<file path="src/rtl/ex_muldiv_pkg.sv">
// ex_muldiv_pkg: shared encodings and constants for the EX-stage multiply/divide unit.
package ex_muldiv_pkg;

  // Operation encoding as presented on op_i by the decode stage.
  typedef enum logic [1:0] {
    MD_MULT  = 2'b00,
    MD_MULTU = 2'b01,
    MD_DIV   = 2'b10,
    MD_DIVU  = 2'b11
  } md_op_e;

  // Sequencer states: idle, iterating one bit per cycle, one-cycle completion.
  typedef enum logic [1:0] {
    MD_IDLE = 2'd0,
    MD_RUN  = 2'd1,
    MD_DONE = 2'd2
  } md_state_e;

  // Widest operand the shared zero constant covers; slices of it clear the
  // W-bit and 2W-bit registers.
  localparam int MD_MAX_W = 64;
  localparam logic [2*MD_MAX_W-1:0] MD_ZERO = '0;

  // Signed variants iterate on magnitudes and need a sign fix at the end.
  function automatic logic mdIsSigned(input logic [1:0] op);
    return (op == MD_MULT) || (op == MD_DIV);
  endfunction

  // Both divide encodings share the upper opcode bit.
  function automatic logic mdIsDiv(input logic [1:0] op);
    return (op == MD_DIV) || (op == MD_DIVU);
  endfunction

endpackage

</file>
<file path="src/rtl/ex_muldiv_signfix.sv">
// ex_muldiv_signfix: magnitude extraction of the incoming operands and sign
// restoration of the finished hi/lo result. Purely combinational.
module ex_muldiv_signfix
  import ex_muldiv_pkg::*;
#(
  parameter int WIDTH = 32
) (
  input  logic             signed_i,
  input  logic [WIDTH-1:0] a_i,
  input  logic [WIDTH-1:0] b_i,
  output logic [WIDTH-1:0] absA_o,
  output logic [WIDTH-1:0] absB_o,
  input  logic             isDiv_i,
  input  logic             negA_i,
  input  logic             negB_i,
  input  logic [WIDTH-1:0] rawHi_i,
  input  logic [WIDTH-1:0] rawLo_i,
  output logic [WIDTH-1:0] hi_o,
  output logic [WIDTH-1:0] lo_o
);

  logic [2*WIDTH-1:0] prod;
  logic [2*WIDTH-1:0] prodNeg;

  // Magnitudes of the operands; the most negative value maps onto itself,
  // which is the correct unsigned magnitude.
  always_comb begin
    absA_o = (signed_i && a_i[WIDTH-1]) ? -a_i : a_i;
    absB_o = (signed_i && b_i[WIDTH-1]) ? -b_i : b_i;
  end

  // Product negates as a whole; quotient follows the sign product and the
  // remainder follows the dividend.
  always_comb begin
    prod    = {rawHi_i, rawLo_i};
    prodNeg = MD_ZERO[2*WIDTH-1:0] - prod;
    if (isDiv_i) begin
      lo_o = (negA_i ^ negB_i) ? -rawLo_i : rawLo_i;
      hi_o = negA_i ? -rawHi_i : rawHi_i;
    end else if (negA_i ^ negB_i) begin
      {hi_o, lo_o} = prodNeg;
    end else begin
      {hi_o, lo_o} = prod;
    end
  end

endmodule

</file>
<file path="src/rtl/ex_muldiv.sv">
// ex_muldiv: iterative MULT/MULTU/DIV/DIVU unit beside the EX-stage ALU.
// One bit per cycle on a shared 2W shift register; result lands in hi_o/lo_o.
// Define EX_MULDIV_DIV_EN to build the restoring divider; without it DIV/DIVU
// finish one cycle after acceptance with zero results.
module ex_muldiv
  import ex_muldiv_pkg::*;
#(
  parameter int WIDTH = 32,
  parameter int CNT_W = 6
) (
  input  logic             clk,
  input  logic             rst,
  input  logic             start_i,
  input  logic [1:0]       op_i,
  input  logic [WIDTH-1:0] opa_i,
  input  logic [WIDTH-1:0] opb_i,
  input  logic             cancel_i,
  output logic             busy_o,
  output logic             stall_o,
  output logic             done_o,
  output logic [WIDTH-1:0] hi_o,
  output logic [WIDTH-1:0] lo_o,
  output logic             dbz_o
);

  md_state_e          state_q, state_d;
  logic [CNT_W-1:0]   cnt_q, cnt_d;
  logic [2*WIDTH-1:0] acc_q, acc_d;
  logic [WIDTH-1:0]   opnd_q, opnd_d;
  logic               isDiv_q, isDiv_d;
  logic               negA_q, negA_d;
  logic               negB_q, negB_d;
  logic [WIDTH-1:0]   hi_q, hi_d;
  logic [WIDTH-1:0]   lo_q, lo_d;
  logic               dbz_q, dbz_d;

  logic               accept;
  logic [WIDTH-1:0]   absA, absB;
  logic [WIDTH-1:0]   fixHi, fixLo;
  logic [WIDTH:0]     mulSum;
  logic [2*WIDTH-1:0] stepAcc;
`ifdef EX_MULDIV_DIV_EN
  logic [WIDTH:0]     remShift;
  logic [WIDTH:0]     remDiff;
`endif

  assign accept = (state_q == MD_IDLE) && start_i && !cancel_i;

  ex_muldiv_signfix #(
    .WIDTH(WIDTH)
  ) uSignfix (
    .signed_i (mdIsSigned(op_i)),
    .a_i      (opa_i),
    .b_i      (opb_i),
    .absA_o   (absA),
    .absB_o   (absB),
    .isDiv_i  (isDiv_q),
    .negA_i   (negA_q),
    .negB_i   (negB_q),
    .rawHi_i  (stepAcc[2*WIDTH-1:WIDTH]),
    .rawLo_i  (stepAcc[WIDTH-1:0]),
    .hi_o     (fixHi),
    .lo_o     (fixLo)
  );

  // One iteration of the shared register: shift-add for multiply, shift-subtract for divide.
  always_comb begin
    mulSum  = {1'b0, acc_q[2*WIDTH-1:WIDTH]}
            + (acc_q[0] ? {1'b0, opnd_q} : {1'b0, MD_ZERO[WIDTH-1:0]});
    stepAcc = {mulSum, acc_q[WIDTH-1:1]};
`ifdef EX_MULDIV_DIV_EN
    remShift = {acc_q[2*WIDTH-1:WIDTH], acc_q[WIDTH-1]};
    remDiff  = remShift - {1'b0, opnd_q};
    if (isDiv_q) begin
      if (remDiff[WIDTH]) begin
        stepAcc = {remShift[WIDTH-1:0], acc_q[WIDTH-2:0], 1'b0};
      end else begin
        stepAcc = {remDiff[WIDTH-1:0], acc_q[WIDTH-2:0], 1'b1};
      end
    end
`endif
  end

  // Sequencer: accept in IDLE, iterate WIDTH times in RUN, publish result entering DONE.
  always_comb begin
    state_d = state_q;
    cnt_d   = cnt_q;
    acc_d   = acc_q;
    opnd_d  = opnd_q;
    isDiv_d = isDiv_q;
    negA_d  = negA_q;
    negB_d  = negB_q;
    hi_d    = hi_q;
    lo_d    = lo_q;
    dbz_d   = 1'b0;
    case (state_q)
      MD_IDLE: begin
        if (accept) begin
          isDiv_d = mdIsDiv(op_i);
          negA_d  = mdIsSigned(op_i) && opa_i[WIDTH-1];
          negB_d  = mdIsSigned(op_i) && opb_i[WIDTH-1];
          cnt_d   = MD_ZERO[CNT_W-1:0];
          if (mdIsDiv(op_i)) begin
`ifdef EX_MULDIV_DIV_EN
            if (opb_i == MD_ZERO[WIDTH-1:0]) begin
              state_d = MD_DONE;
              hi_d    = opa_i;
              lo_d    = ~MD_ZERO[WIDTH-1:0];
              dbz_d   = 1'b1;
            end else begin
              state_d = MD_RUN;
              acc_d   = {MD_ZERO[WIDTH-1:0], absA};
              opnd_d  = absB;
            end
`else
            state_d = MD_DONE;
            hi_d    = MD_ZERO[WIDTH-1:0];
            lo_d    = MD_ZERO[WIDTH-1:0];
`endif
          end else begin
            state_d = MD_RUN;
            acc_d   = {MD_ZERO[WIDTH-1:0], absB};
            opnd_d  = absA;
          end
        end
      end
      MD_RUN: begin
        if (cancel_i) begin
          state_d = MD_IDLE;
          cnt_d   = MD_ZERO[CNT_W-1:0];
        end else begin
          acc_d = stepAcc;
          if (cnt_q == CNT_W'(WIDTH - 1)) begin
            state_d = MD_DONE;
            cnt_d   = MD_ZERO[CNT_W-1:0];
            hi_d    = fixHi;
            lo_d    = fixLo;
          end else begin
            cnt_d = cnt_q + CNT_W'(1);
          end
        end
      end
      MD_DONE: begin
        state_d = MD_IDLE;
      end
      default: begin
        state_d = MD_IDLE;
      end
    endcase
  end

  // State and datapath registers with synchronous reset.
  always_ff @(posedge clk) begin
    if (rst) begin
      state_q <= MD_IDLE;
      cnt_q   <= MD_ZERO[CNT_W-1:0];
      acc_q   <= MD_ZERO[2*WIDTH-1:0];
      opnd_q  <= MD_ZERO[WIDTH-1:0];
      isDiv_q <= 1'b0;
      negA_q  <= 1'b0;
      negB_q  <= 1'b0;
      hi_q    <= MD_ZERO[WIDTH-1:0];
      lo_q    <= MD_ZERO[WIDTH-1:0];
      dbz_q   <= 1'b0;
    end else begin
      state_q <= state_d;
      cnt_q   <= cnt_d;
      acc_q   <= acc_d;
      opnd_q  <= opnd_d;
      isDiv_q <= isDiv_d;
      negA_q  <= negA_d;
      negB_q  <= negB_d;
      hi_q    <= hi_d;
      lo_q    <= lo_d;
      dbz_q   <= dbz_d;
    end
  end

  assign busy_o  = (state_q != MD_IDLE);
  assign stall_o = accept || (state_q == MD_RUN);
  assign done_o  = (state_q == MD_DONE);
  assign hi_o    = hi_q;
  assign lo_o    = lo_q;
  assign dbz_o   = dbz_q;

endmodule
</file>
<file path="config.mk">
export PLATFORM = ihp-sg13g2
export DESIGN_NAME = ex_muldiv
export DESIGN_NICKNAME = d
export VERILOG_FILES = /design/src/rtl/ex_muldiv_pkg.sv /design/src/rtl/ex_muldiv_signfix.sv /design/src/rtl/ex_muldiv.sv
export SDC_FILE = /design/constraint.sdc
export NUM_CORES = 1
export LEC_CHECK = 0
export BUFFER_PORTS_ARGS = -buffer_cell sg13g2_buf_2
export CORE_MARGIN = 25
export CORE_UTILIZATION = 60
export DETAILED_ROUTE_END_ITERATION = 10
export GPL_TIMING_DRIVEN = 0
export PLACE_DENSITY_LB_ADDON = 0.05
export SETUP_SLACK_MARGIN = 0.1
export SYNTH_ARGS = -nofsm -noshare
export SYNTH_HDL_FRONTEND = slang
export SYNTH_SLANG_ARGS = --single-unit
</file>
<file path="constraint.sdc">
create_clock -name clk -period 7.7 [get_ports clk]
set_clock_uncertainty 0.2 [all_clocks]
set_input_delay 1.155 -clock clk [delete_from_list [all_inputs] [get_ports clk]]
set_output_delay 1.155 -clock clk [all_outputs]
set_load 0.005 [all_outputs]
</file>
==> results of run 1 <==
[synth_stat cells (all sizes together)]
master | number | area [sq um]
nor2 | 344 | 2504
buf | 243 | 2114
dfrbpq | 171 | 8377
nand2 | 159 | 1154
o21ai | 138 | 1252
a21oi | 125 | 1139
xnor2 | 125 | 1814
a22oi | 104 | 1128
nor3 | 95 | 883.6
inv | 77 | 424.6
xor2 | 57 | 827.4
nand3 | 47 | 426.4
and2 | 37 | 335.7
nor2b | 26 | 235.9
nand4 | 25 | 272.2
nor4 | 25 | 348.4
a221oi | 24 | 348.4
or2 | 21 | 190.5
a21o | 17 | 215.9
nand2b | 17 | 154.2
or4 | 14 | 203.2
or3 | 12 | 152.4
nand3b | 10 | 127.0
and3 | 9 | 114.3
and4 | 8 | 116.1
mux2 | 7 | 127.0
tiehi | 1 | 7.258
tielo | 1 | 7.258
[power breakdown]
part	total (mW)	internal [mW]	switching, mW
clock	0.936	0.621	0.314
combinational	0.275	0.0963	0.179
sequential	1.23	1.23	0.00512
[flip-flops by register name (all words and copies together), names as in the netlist]
register,flops
acc_q,64
hi_o,32
lo_o,32
opnd_q,32
cnt_q,6
state_q,2
isDiv_q,1
negA_q,1
negB_q,1
[logic make-up after synthesis]
logic type / Yosys count / share of synthesized area [%]
AOI/OAI and AO/OA: 408 / 16.34
xor gates and xnor gates: 182 / 10.57
buffers and inverters: 320 / 10.15
DFF: 171 / 33.51
muxes: 7 / 0.5080
other: 2 / 0.05806
and+or+nand+nor: 849 / 28.87
[worst max-delay path, cell delays in order, from the launching register on]
cell      delay (ns)
dfrbpq_1        0.21
buf_8           0.10
buf_8           0.07
buf_1           0.21
buf_8           0.14
buf_1           0.24
buf_8           0.15
buf_1           0.25
buf_4           0.21
buf_1           0.27
buf_2           0.19
buf_1           0.28
buf_4           0.20
buf_1           0.26
buf_1           0.19
buf_1           0.20
o21ai_1         0.11
a22oi_1         0.10
o21ai_1         0.12
xnor2_1         0.16
nand3b_1        0.21
or3_1           0.17
buf_2           0.08
nor4_1          0.21
nor4_2          0.08
or4_1           0.21
[final timing paths]
path / slack, ns / startpoint / to
worst max-delay path: 2.74 / acc_q[0]$_SDFFE_PP0P_ / hi_o[30]$_SDFFE_PP0P_
worst min register to register: 0.09 / hi_o[20]$_SDFFE_PP0P_ / hi_o[20]$_SDFFE_PP0P_
worst min-delay path: 0.09 / hi_o[20]$_SDFFE_PP0P_ / hi_o[20]$_SDFFE_PP0P_
worst max register to register: 2.74 / acc_q[0]$_SDFFE_PP0P_ / hi_o[30]$_SDFFE_PP0P_
[routing by layer]
metal | part of all wire (%) | up-vias
Metal5 | 0.26 | -
Metal4 | 10 | 16
Metal3 | 41 | 877
Metal2 | 48 | 6929
Metal1 | - | 7351
[area by class of cell]
class / count / area share, %
clock inverters: 11 / 0.2015
repair buffers: 232 / 6.442
plain buffers: 243 / 7.113
multi-input cells: 1446 / 47.36
clock buffers: 49 / 5.062
inverters: 77 / 1.429
flip-flops and latches: 171 / 28.19
tie cells: 172 / 4.201
[per-stage QoR]
step	power, mW	cells	instance area (sq um)	setup WS (ns)	hold slack (ns)
after global routing	2.517	2401	29720	2.540	0.1049
final	2.446	2401	29720	2.737	0.08550
after floorplan	1.420	2109	26240	4.293	0.06993
after CTS	2.442	2401	29720	2.894	0.08521
after detailed placement	1.512	2341	28150	2.919	0.07695
after global placement	1.492	2236	27390	3.566	0.07237
==> results.md, run 1 <==
* Final Util at 72.88%
* Required time worst endpoint at 7.75 ns
* PwrDens at roughly 82 nW/um^2
* GPL Wtd Cong at roughly 0.54
* Max VDD drop at 0.002621 V
* Routing usage on Metal3 at 20.07%
* Synthesis-stage register bit count at 171
* DR DRC count at 0
* WL Metal2 at 32,760 um
* DP Wirelength at 55,140 um
* WL Metal4 at 7025 um
* Crit path kind: register to register
* Final period util at 64.46%
* Sequential cell area at about 8400 sq um
* Syn Std Cell Area at 25,000 sq um
* Metal4 Use GR at 2.195%
* Max-slew headroom at 85.02%
* First-pass GRT wire length at slightly above 100,000 um
* Hold buffer count at cts at 0
* Final WL at 68,110 um
* Initial antenna violation count at 0
* Post-Synthesis Cells at roughly 1,900
* Drt pass-1 iters at 5
* Filler cell count in the final layout at 2,067
* # diodes at 0
* TritonCTS Buffers at approximately 50
* CP arrival at 5.01 ns
* IO Port Bufs at 127
* Area growth syn-to-layout at 18.84%
* Routed Antenna Nets at 0
* TritonCTS clock tree: built
* Vias in the first global route at 14,470
* Overflow after GRT at 0
* H-tree depth at 5
* Vias/cell at between 6 and 7
* HP Class: register to register
* CORE AREA at 40,770 sq um
* Most frequent cells in the layout: nor2_1 (342), buf_1 (282), dfrbpq_1 (171), tiehi (171), buf_2 (169)
* Die ar. at around 65,000 sq um
* I/O pin count at around 140
* Num rows at 53
* Commonest non-fill, non-tap cell in the layout: nor2_1
* Largest net degree at the start of global routing at 17
* Post-synth cell types at 36
* Tap cell count at 0
* Metal2 Use GR at 34.16%
* DR WL/cell at 28.37 um
* Final setup viols at 0
* Initial Utilization at 61.33%
* Max Cap Viol at 0
* CP endpoint kind: register
* Chip height at 254.1 um
* Clock buffer depth at 3
* Fmax at 0.2015 GHz
* Worst setup SP type: register
* Post-CTS setup buffers at 0
* Global-route usage over all layers at 13.68%
* Crit Path Max Fanout at 8
* RSZ-0062 raised after global routing: no
* Pins over their slew limit at 0
* Wire length on Metal3 at ~28,000 um
* Post-Syn Area per Cell at ~13 sq um
* Layout Nets at 2,462
* Worst hold path depth at 2
* Resize count post-CTS at 0
* Final Hold Violating Endpoints at 0
* Multi-input logic area at 14,070 sq um
* Clock transition at the registers of the reported paths at 0.03 ns
* Root buf cell: buf_8
* Pins over their fanout limit at 1
* Clock Sink Count at 171
* Period minus WS final at 4.963 ns
* Initial DRC Count at between 1,000 and 1,500
* Die width at about 250 um
* Outcome: complete, but fails checks
* Busiest grt layer: Metal2
* Sequential-to-total area share from yosys stat at around a third
* Failing checks: max-fanout violations
* Clk Latency, worst-skew pair at approximately 0.37 ns
* Worst-Margin Slew at 0.3756 ns
* Static leakage at 836.3 nW
* Share of layout cells above drive strength 1 at 10.66%
* YS warnings at 1
* Vias at 15,170
* Final setup TNS at 0 ns
* Worst Reg-to-Reg Cells at 25
(Power assumes the default switching activity.)
==> run 2, diff against run 1 <==
ABC_AREA = 1   (was not set)
CORE_UTILIZATION = 54   (was 60)
clock period = 4.1 ns   (was 7.7 ns; I/O delays follow)
==> results.md, run 2 <==
* Worst setup SP type: register
* Period minus WS final at 3.808 ns
* DP Worst Slack at 0.07120 ns
* Failing checks: max-fanout violations
* Largest net degree at the start of global routing at 17
* Max VDD drop at around 0.0075 V
* Final setup viols at 0
* Vias in the first global route at 11,700
* GPL Wtd Cong at 0.5248
* Pwr Total at between 4 and 5 mW
* Layout Nets at approximately 2,100
* Commonest non-fill, non-tap cell in the layout: nand2_1
* CP delay by family, top: simple AND/OR/NAND/NOR gates
* Clock buffer depth at 3
* Post-synth top area cell: dfrbpq_1
* Final std cells w/o fill at 2,080
* Syn Std Cell Area at 20,640 sq um
* Max reg flops at 64
* Global-route usage over all layers at 10.90%
* Routed Antenna Nets at 0
* Final Util at 67.82%
* # diodes at 0
* RSZ-0062 raised after global routing: yes
* Clk Latency, worst-skew pair at 0.38 ns
* Initial Utilization at 54.94%
* HP Class: register to register
* Slack of the critical path at between 0.2 and 0.3 ns
* First-pass GRT wire length at 77,190 um
* DP Wirelength at 41,500 um
* Num rows at 51
* Required time worst endpoint at 4.14 ns
* Placed cell count at 1,991
* Final period util at 92.87%
* YS warnings at 1
* Hold buffer count at cts at 0
* Area growth syn-to-layout at 23.44%
* Post-route cell area at 25,480 sq um
* Final WL at approximately 51,000 um
* Fin Hold WS at 0.08022 ns
* Clock transition at the registers of the reported paths at 0.03 ns
* CP arrival at just under 4 ns
* Critical Path Start: acc_q[3]$_SDFFE_PP0P_
* Clock Sink Count at 171
* Synthesis-stage register bit count at 171
* CP peak stage delay at 0.20 ns
* DR DRC count at 0
* Root buf cell: buf_8
* Overflow after GRT at 0
* Crit Path Max Fanout at 6
* Fmax at 0.2626 GHz
* CP max stage cell: dfrbpq_1
* IO Port Bufs at ~140
* Crit path kind: register to register
* DR WL/cell at 24.36 um
* Pins over their fanout limit at 1
* Post-Synthesis Cells at 1,608
* Synth Flop Type: dfrbpq_1
* Synth cell count leaders: nand2_1 (326), a21oi_1 (204), dfrbpq_1 (171), inv_1 (165), nor2_1 (156)
* Share of layout cells above drive strength 1 at 11.06%
* Outcome: complete, but fails checks
* Buffers & Inverters on Critical Path at 7
* H-tree depth at 5
* Final setup TNS at 0 ns
* CP endpoint kind: register
* Die ar. at about 60,000 sq um
* Largest register by flop count: acc_q
* Final Hold Violating Endpoints at 0
* Vias/cell at 5.625
* TritonCTS Buffers at between 40 and 50
* Chip height at 245.5 um
* Max Cap Viol at 0
* Post-Syn Area per Cell at 12.84 sq um
* Sequential-to-total area share from yosys stat at 40.59%
* Pins over their slew limit at 0
* Initial antenna violation count at 0
* Reg2reg start: acc_q[3]$_SDFFE_PP0P_
* Hold path start: cnt_q[5]$_SDFFE_PP0P_
* CORE AREA at 37,570 sq um
* Initial DRC Count at around 710
* I/O pin count at 138
* Vias at 11,700
* Dpl cell area at 23,670 sq um
* Die width at 245.5 um
* Synth top area cells: dfrbpq_1 (41%), nand2_1 (11%), a21oi_1 (9.0%)
* Most frequent CP cell: nor2_2
* PwrDens at 180.8 nW/um^2
* Tap cell count at 0
* Worst-Margin Slew at 0.3069 ns
* Top cell type's share of synthesized area at between 40 and 50%
* Static leakage at 860.9 nW
* Post-synth cell types at 34
* Drt pass-1 iters at 5
* Most common cell in the netlist: nand2_1
* Max-slew headroom at 87.76%
* Most frequent cells in the layout: nand2_1 (325), a21oi_1 (204), buf_1 (185)
* TritonCTS clock tree: built
-- run 2: final timing paths --
path / slack, ns / cells past startpoint / to
hold reg to reg: 0.08 / 2 / cnt_q[5]$_SDFFE_PP0P_
setup reg to reg: 0.29 / 35 / hi_o[21]$_SDFFE_PP0P_
setup / recovery: 0.29 / 35 / hi_o[21]$_SDFFE_PP0P_
hold / removal: 0.08 / 2 / cnt_q[5]$_SDFFE_PP0P_
-- run 2: layer usage --
layer   GRT usage (%)  wire length (um)  vias to the layer above
Metal1              -                 -                     6150
Metal2          24.44             23470                     5178
Metal3          19.40             24820                      364
Metal4         0.1978              2309                        8
Metal5              0                67                        -
-- run 2: worst reg2reg max path, delay by kind of cell, from the launching register on --
family                    cells  stage delay, ns
xor gates and xnor gates      1            0.13
AOI/OAI and AO/OA             5            0.53
and+or+nand+nor              22            2.16
buffers and inverters         7            0.47
DFF                           1            0.20
-- run 2: timing repair --
action,4_1_cts,5_1_grt
gates resized for setup,0,6
setup endpoints to repair,0,29
setup buffers,0,29
-- run 2: area by class of cell --
| cell class | instances | area [sq um] |
|---|---|---|
| Fill cell | 2032 | 12090 |
| Tie cell | 172 | 1248 |
| Inverter | 173 | 967.1 |
| Buffer | 85 | 636.9 |
| Multi-Input combinational cell | 1177 | 10670 |
| Timing Repair Buffer | 242 | 2010 |
| Sequential cell | 171 | 8377 |
| Clock inverter | 11 | 59.88 |
| Clock buffer | 49 | 1504 |
-- run 2: where the power goes --
part / switching [mW] / internal [mW]
clock: 0.576 / 1.17
sequential: 0.0224 / 2.31
combinational: 0.334 / 0.195
-- run 2: kinds of logic (layout without fill, tap and decap cells) --
| logic type | Yosys count | after routing | share of synthesized area, % |
|---|---|---|---|
| AND/OR/NAND/NOR | 694 | 694 | 27.09 |
| AO/OA/AOI/OAI | 388 | 388 | 17.79 |
| buffers and inverters | 258 | 560 | 7.771 |
| flip-flops | 171 | 171 | 40.59 |
| XOR/XNOR | 95 | 95 | 6.681 |
| other | 2 | 172 | 0.07033 |
==> run 3, diff against run 2 <==
CTS_BUF_LIST = sg13g2_buf_16   (was not set)
PLACE_DENSITY_LB_ADDON = 0.25   (was 0.05)
==> results.md, run 3 (synthesized netlist as in run 2, its figures left out) <==
* Outcome: complete, but fails checks
* Failing checks: max-fanout violations
* Placed cell count at 1,991
* Die ar. at 60,270 sq um
* PwrDens at 200.9 nW/um^2
* Drt pass-1 iters at 5
* Static leakage at 843.8 nW
* Tap cell count at 0
* Global-route usage over all layers at 11.03%
* Buffers & Inverters on Critical Path at 6
* Post-route cell area at 26,390 sq um
* Routed Antenna Nets at 0
* CP max stage cell: dfrbpq_2
* Final Hold Violating Endpoints at 0
* IO Port Bufs at 135
* TritonCTS clock tree: built
* Vias at 12,100
* DR DRC count at 0
* Hold buffer count at cts at 0
* Final Util at 70.25%
* HP Class: register to register
* DP Wirelength at between 40,000 and 50,000 um
* Crit Path Max Fanout at 7
* Clock Sink Count at 171
* Period minus WS final at 3.909 ns
* Worst-Margin Slew at 0.3374 ns
* DP Worst Slack at around 0.095 ns
* Dpl cell area at 23,670 sq um
* Root buf cell: buf_16
* Pins over their slew limit at 0
* Final std cells w/o fill at ~2,100
* Worst setup SP type: register
* CP peak stage delay at 0.19 ns
* Most frequent CP cell: nor2_2
* CP arrival at 3.86 ns
* H-tree depth at 5
* Clk Latency, worst-skew pair at 0.29 ns
* Commonest non-fill, non-tap cell in the layout: nand2_1
* Chip height at 245.5 um
* Vias/cell at 5.761
* Max Cap Viol at 0
* Share of layout cells above drive strength 1 at 11.33%
* Crit path kind: register to register
* Largest register by flop count: acc_q
* Slack of the critical path at 0.1914 ns
* First-pass GRT wire length at 78,650 um
* Fmax at 0.2558 GHz
* Area growth syn-to-layout at 27.86%
* CORE AREA at 37,570 sq um
* Final WL at 52,090 um
* Most frequent cells in the layout: nand2_1 (324), buf_1 (204), a21oi_1 (203)
* Pins over their fanout limit at 1
* GPL Wtd Cong at 0.5269
* I/O pin count at 138
* Final setup viols at 0
* Max-slew headroom at between 80% and 90%
* FF-to-FF setup slack at 0.19 ns
* DR WL/cell at between 20 and 25 um
* Final period util at ~95%
* Pwr Total at ~5.3 mW
* Overflow after GRT at 0
* Die width at 245.5 um
* Vias in the first global route at 11,780
* CP endpoint kind: register
* Initial DRC Count at around 800
* Clock buffer depth at 3
* Max VDD drop at between 0.006 and 0.007 V
* Initial antenna violation count at 0
* Max reg flops at 64
* CP delay by family, top: simple AND/OR/NAND/NOR gates
* # diodes at 0
* Clock transition at the registers of the reported paths at about 0.02 ns
* Initial Utilization at 54.94%
* Num rows at 51
* Largest net degree at the start of global routing at 17
* Required time worst endpoint at 4.05 ns
* Layout Nets at 2,161
* RSZ-0062 raised after global routing: yes
* TritonCTS Buffers at 49
run 3: per-layer routing:
metal | global-route usage, % | routed length, um | vias up | share of wire, %
Metal1 | - | - | 6180 | -
Metal2 | 25.53 | 24650 | 5448 | 47
Metal3 | 18.56 | 24420 | 465 | 47
Metal4 | 0.7842 | 2987 | 6 | 5.7
Metal5 | 0 | 36 | - | 0.069
run 3: final cells by class:
type	instances	area, sq um
clock buffer	49	2223
timing repair buffer	262	2157
inverter	173	970.7
fill	1883	11180
sequential	171	8383
tie	172	1248
buffer	85	655.0
clock inverter	11	59.88
multi-input combinational	1177	10690
run 3: worst reg2reg max path: cells and delay by family (launching register included):
kind / cells / stage delay, ns
AO/OA/AOI/OAI: 2 / 0.29
buffers and inverters: 6 / 0.36
flip-flops: 1 / 0.19
AND/OR/NAND/NOR: 25 / 2.78
run 3: path summary, 6_finish.rpt:
| kind | from | to | depth (start not counted) |
|---|---|---|---|
| max | acc_q[1]$_SDFFE_PP0P_ | hi_o[19]$_SDFFE_PP0P_ | 33 |
| max reg2reg | acc_q[1]$_SDFFE_PP0P_ | hi_o[19]$_SDFFE_PP0P_ | 33 |
| min reg2reg | cnt_q[5]$_SDFFE_PP0P_ | cnt_q[5]$_SDFFE_PP0P_ | 2 |
| min | cnt_q[5]$_SDFFE_PP0P_ | cnt_q[5]$_SDFFE_PP0P_ | 2 |
run 3: power breakdown:
part / switching, mW / internal, mW / total (mW)
Clock: 0.675 / 1.74 / 2.41
Combinational: 0.342 / 0.207 / 0.549
Sequential: 0.0220 / 2.32 / 2.34
Total: 1.04 / 4.26 / 5.30
run 3: timing repair:
item,in CTS,in global routing
endpoints found under the setup margin,0,31
setup buffers,0,49
gates resized for setup,0,17
run 3: stage by stage:
| step | hold slack, ns | TNS [ns] |
|---|---|---|
| detailed placement | 0.07637 | 0 |
| floorplan | 0.05454 | 0 |
| CTS | 0.08350 | 0 |
| global route | 0.09378 | -0.6536 |
| global placement | 0.06987 | 0 |
| finish | 0.08111 | 0 |
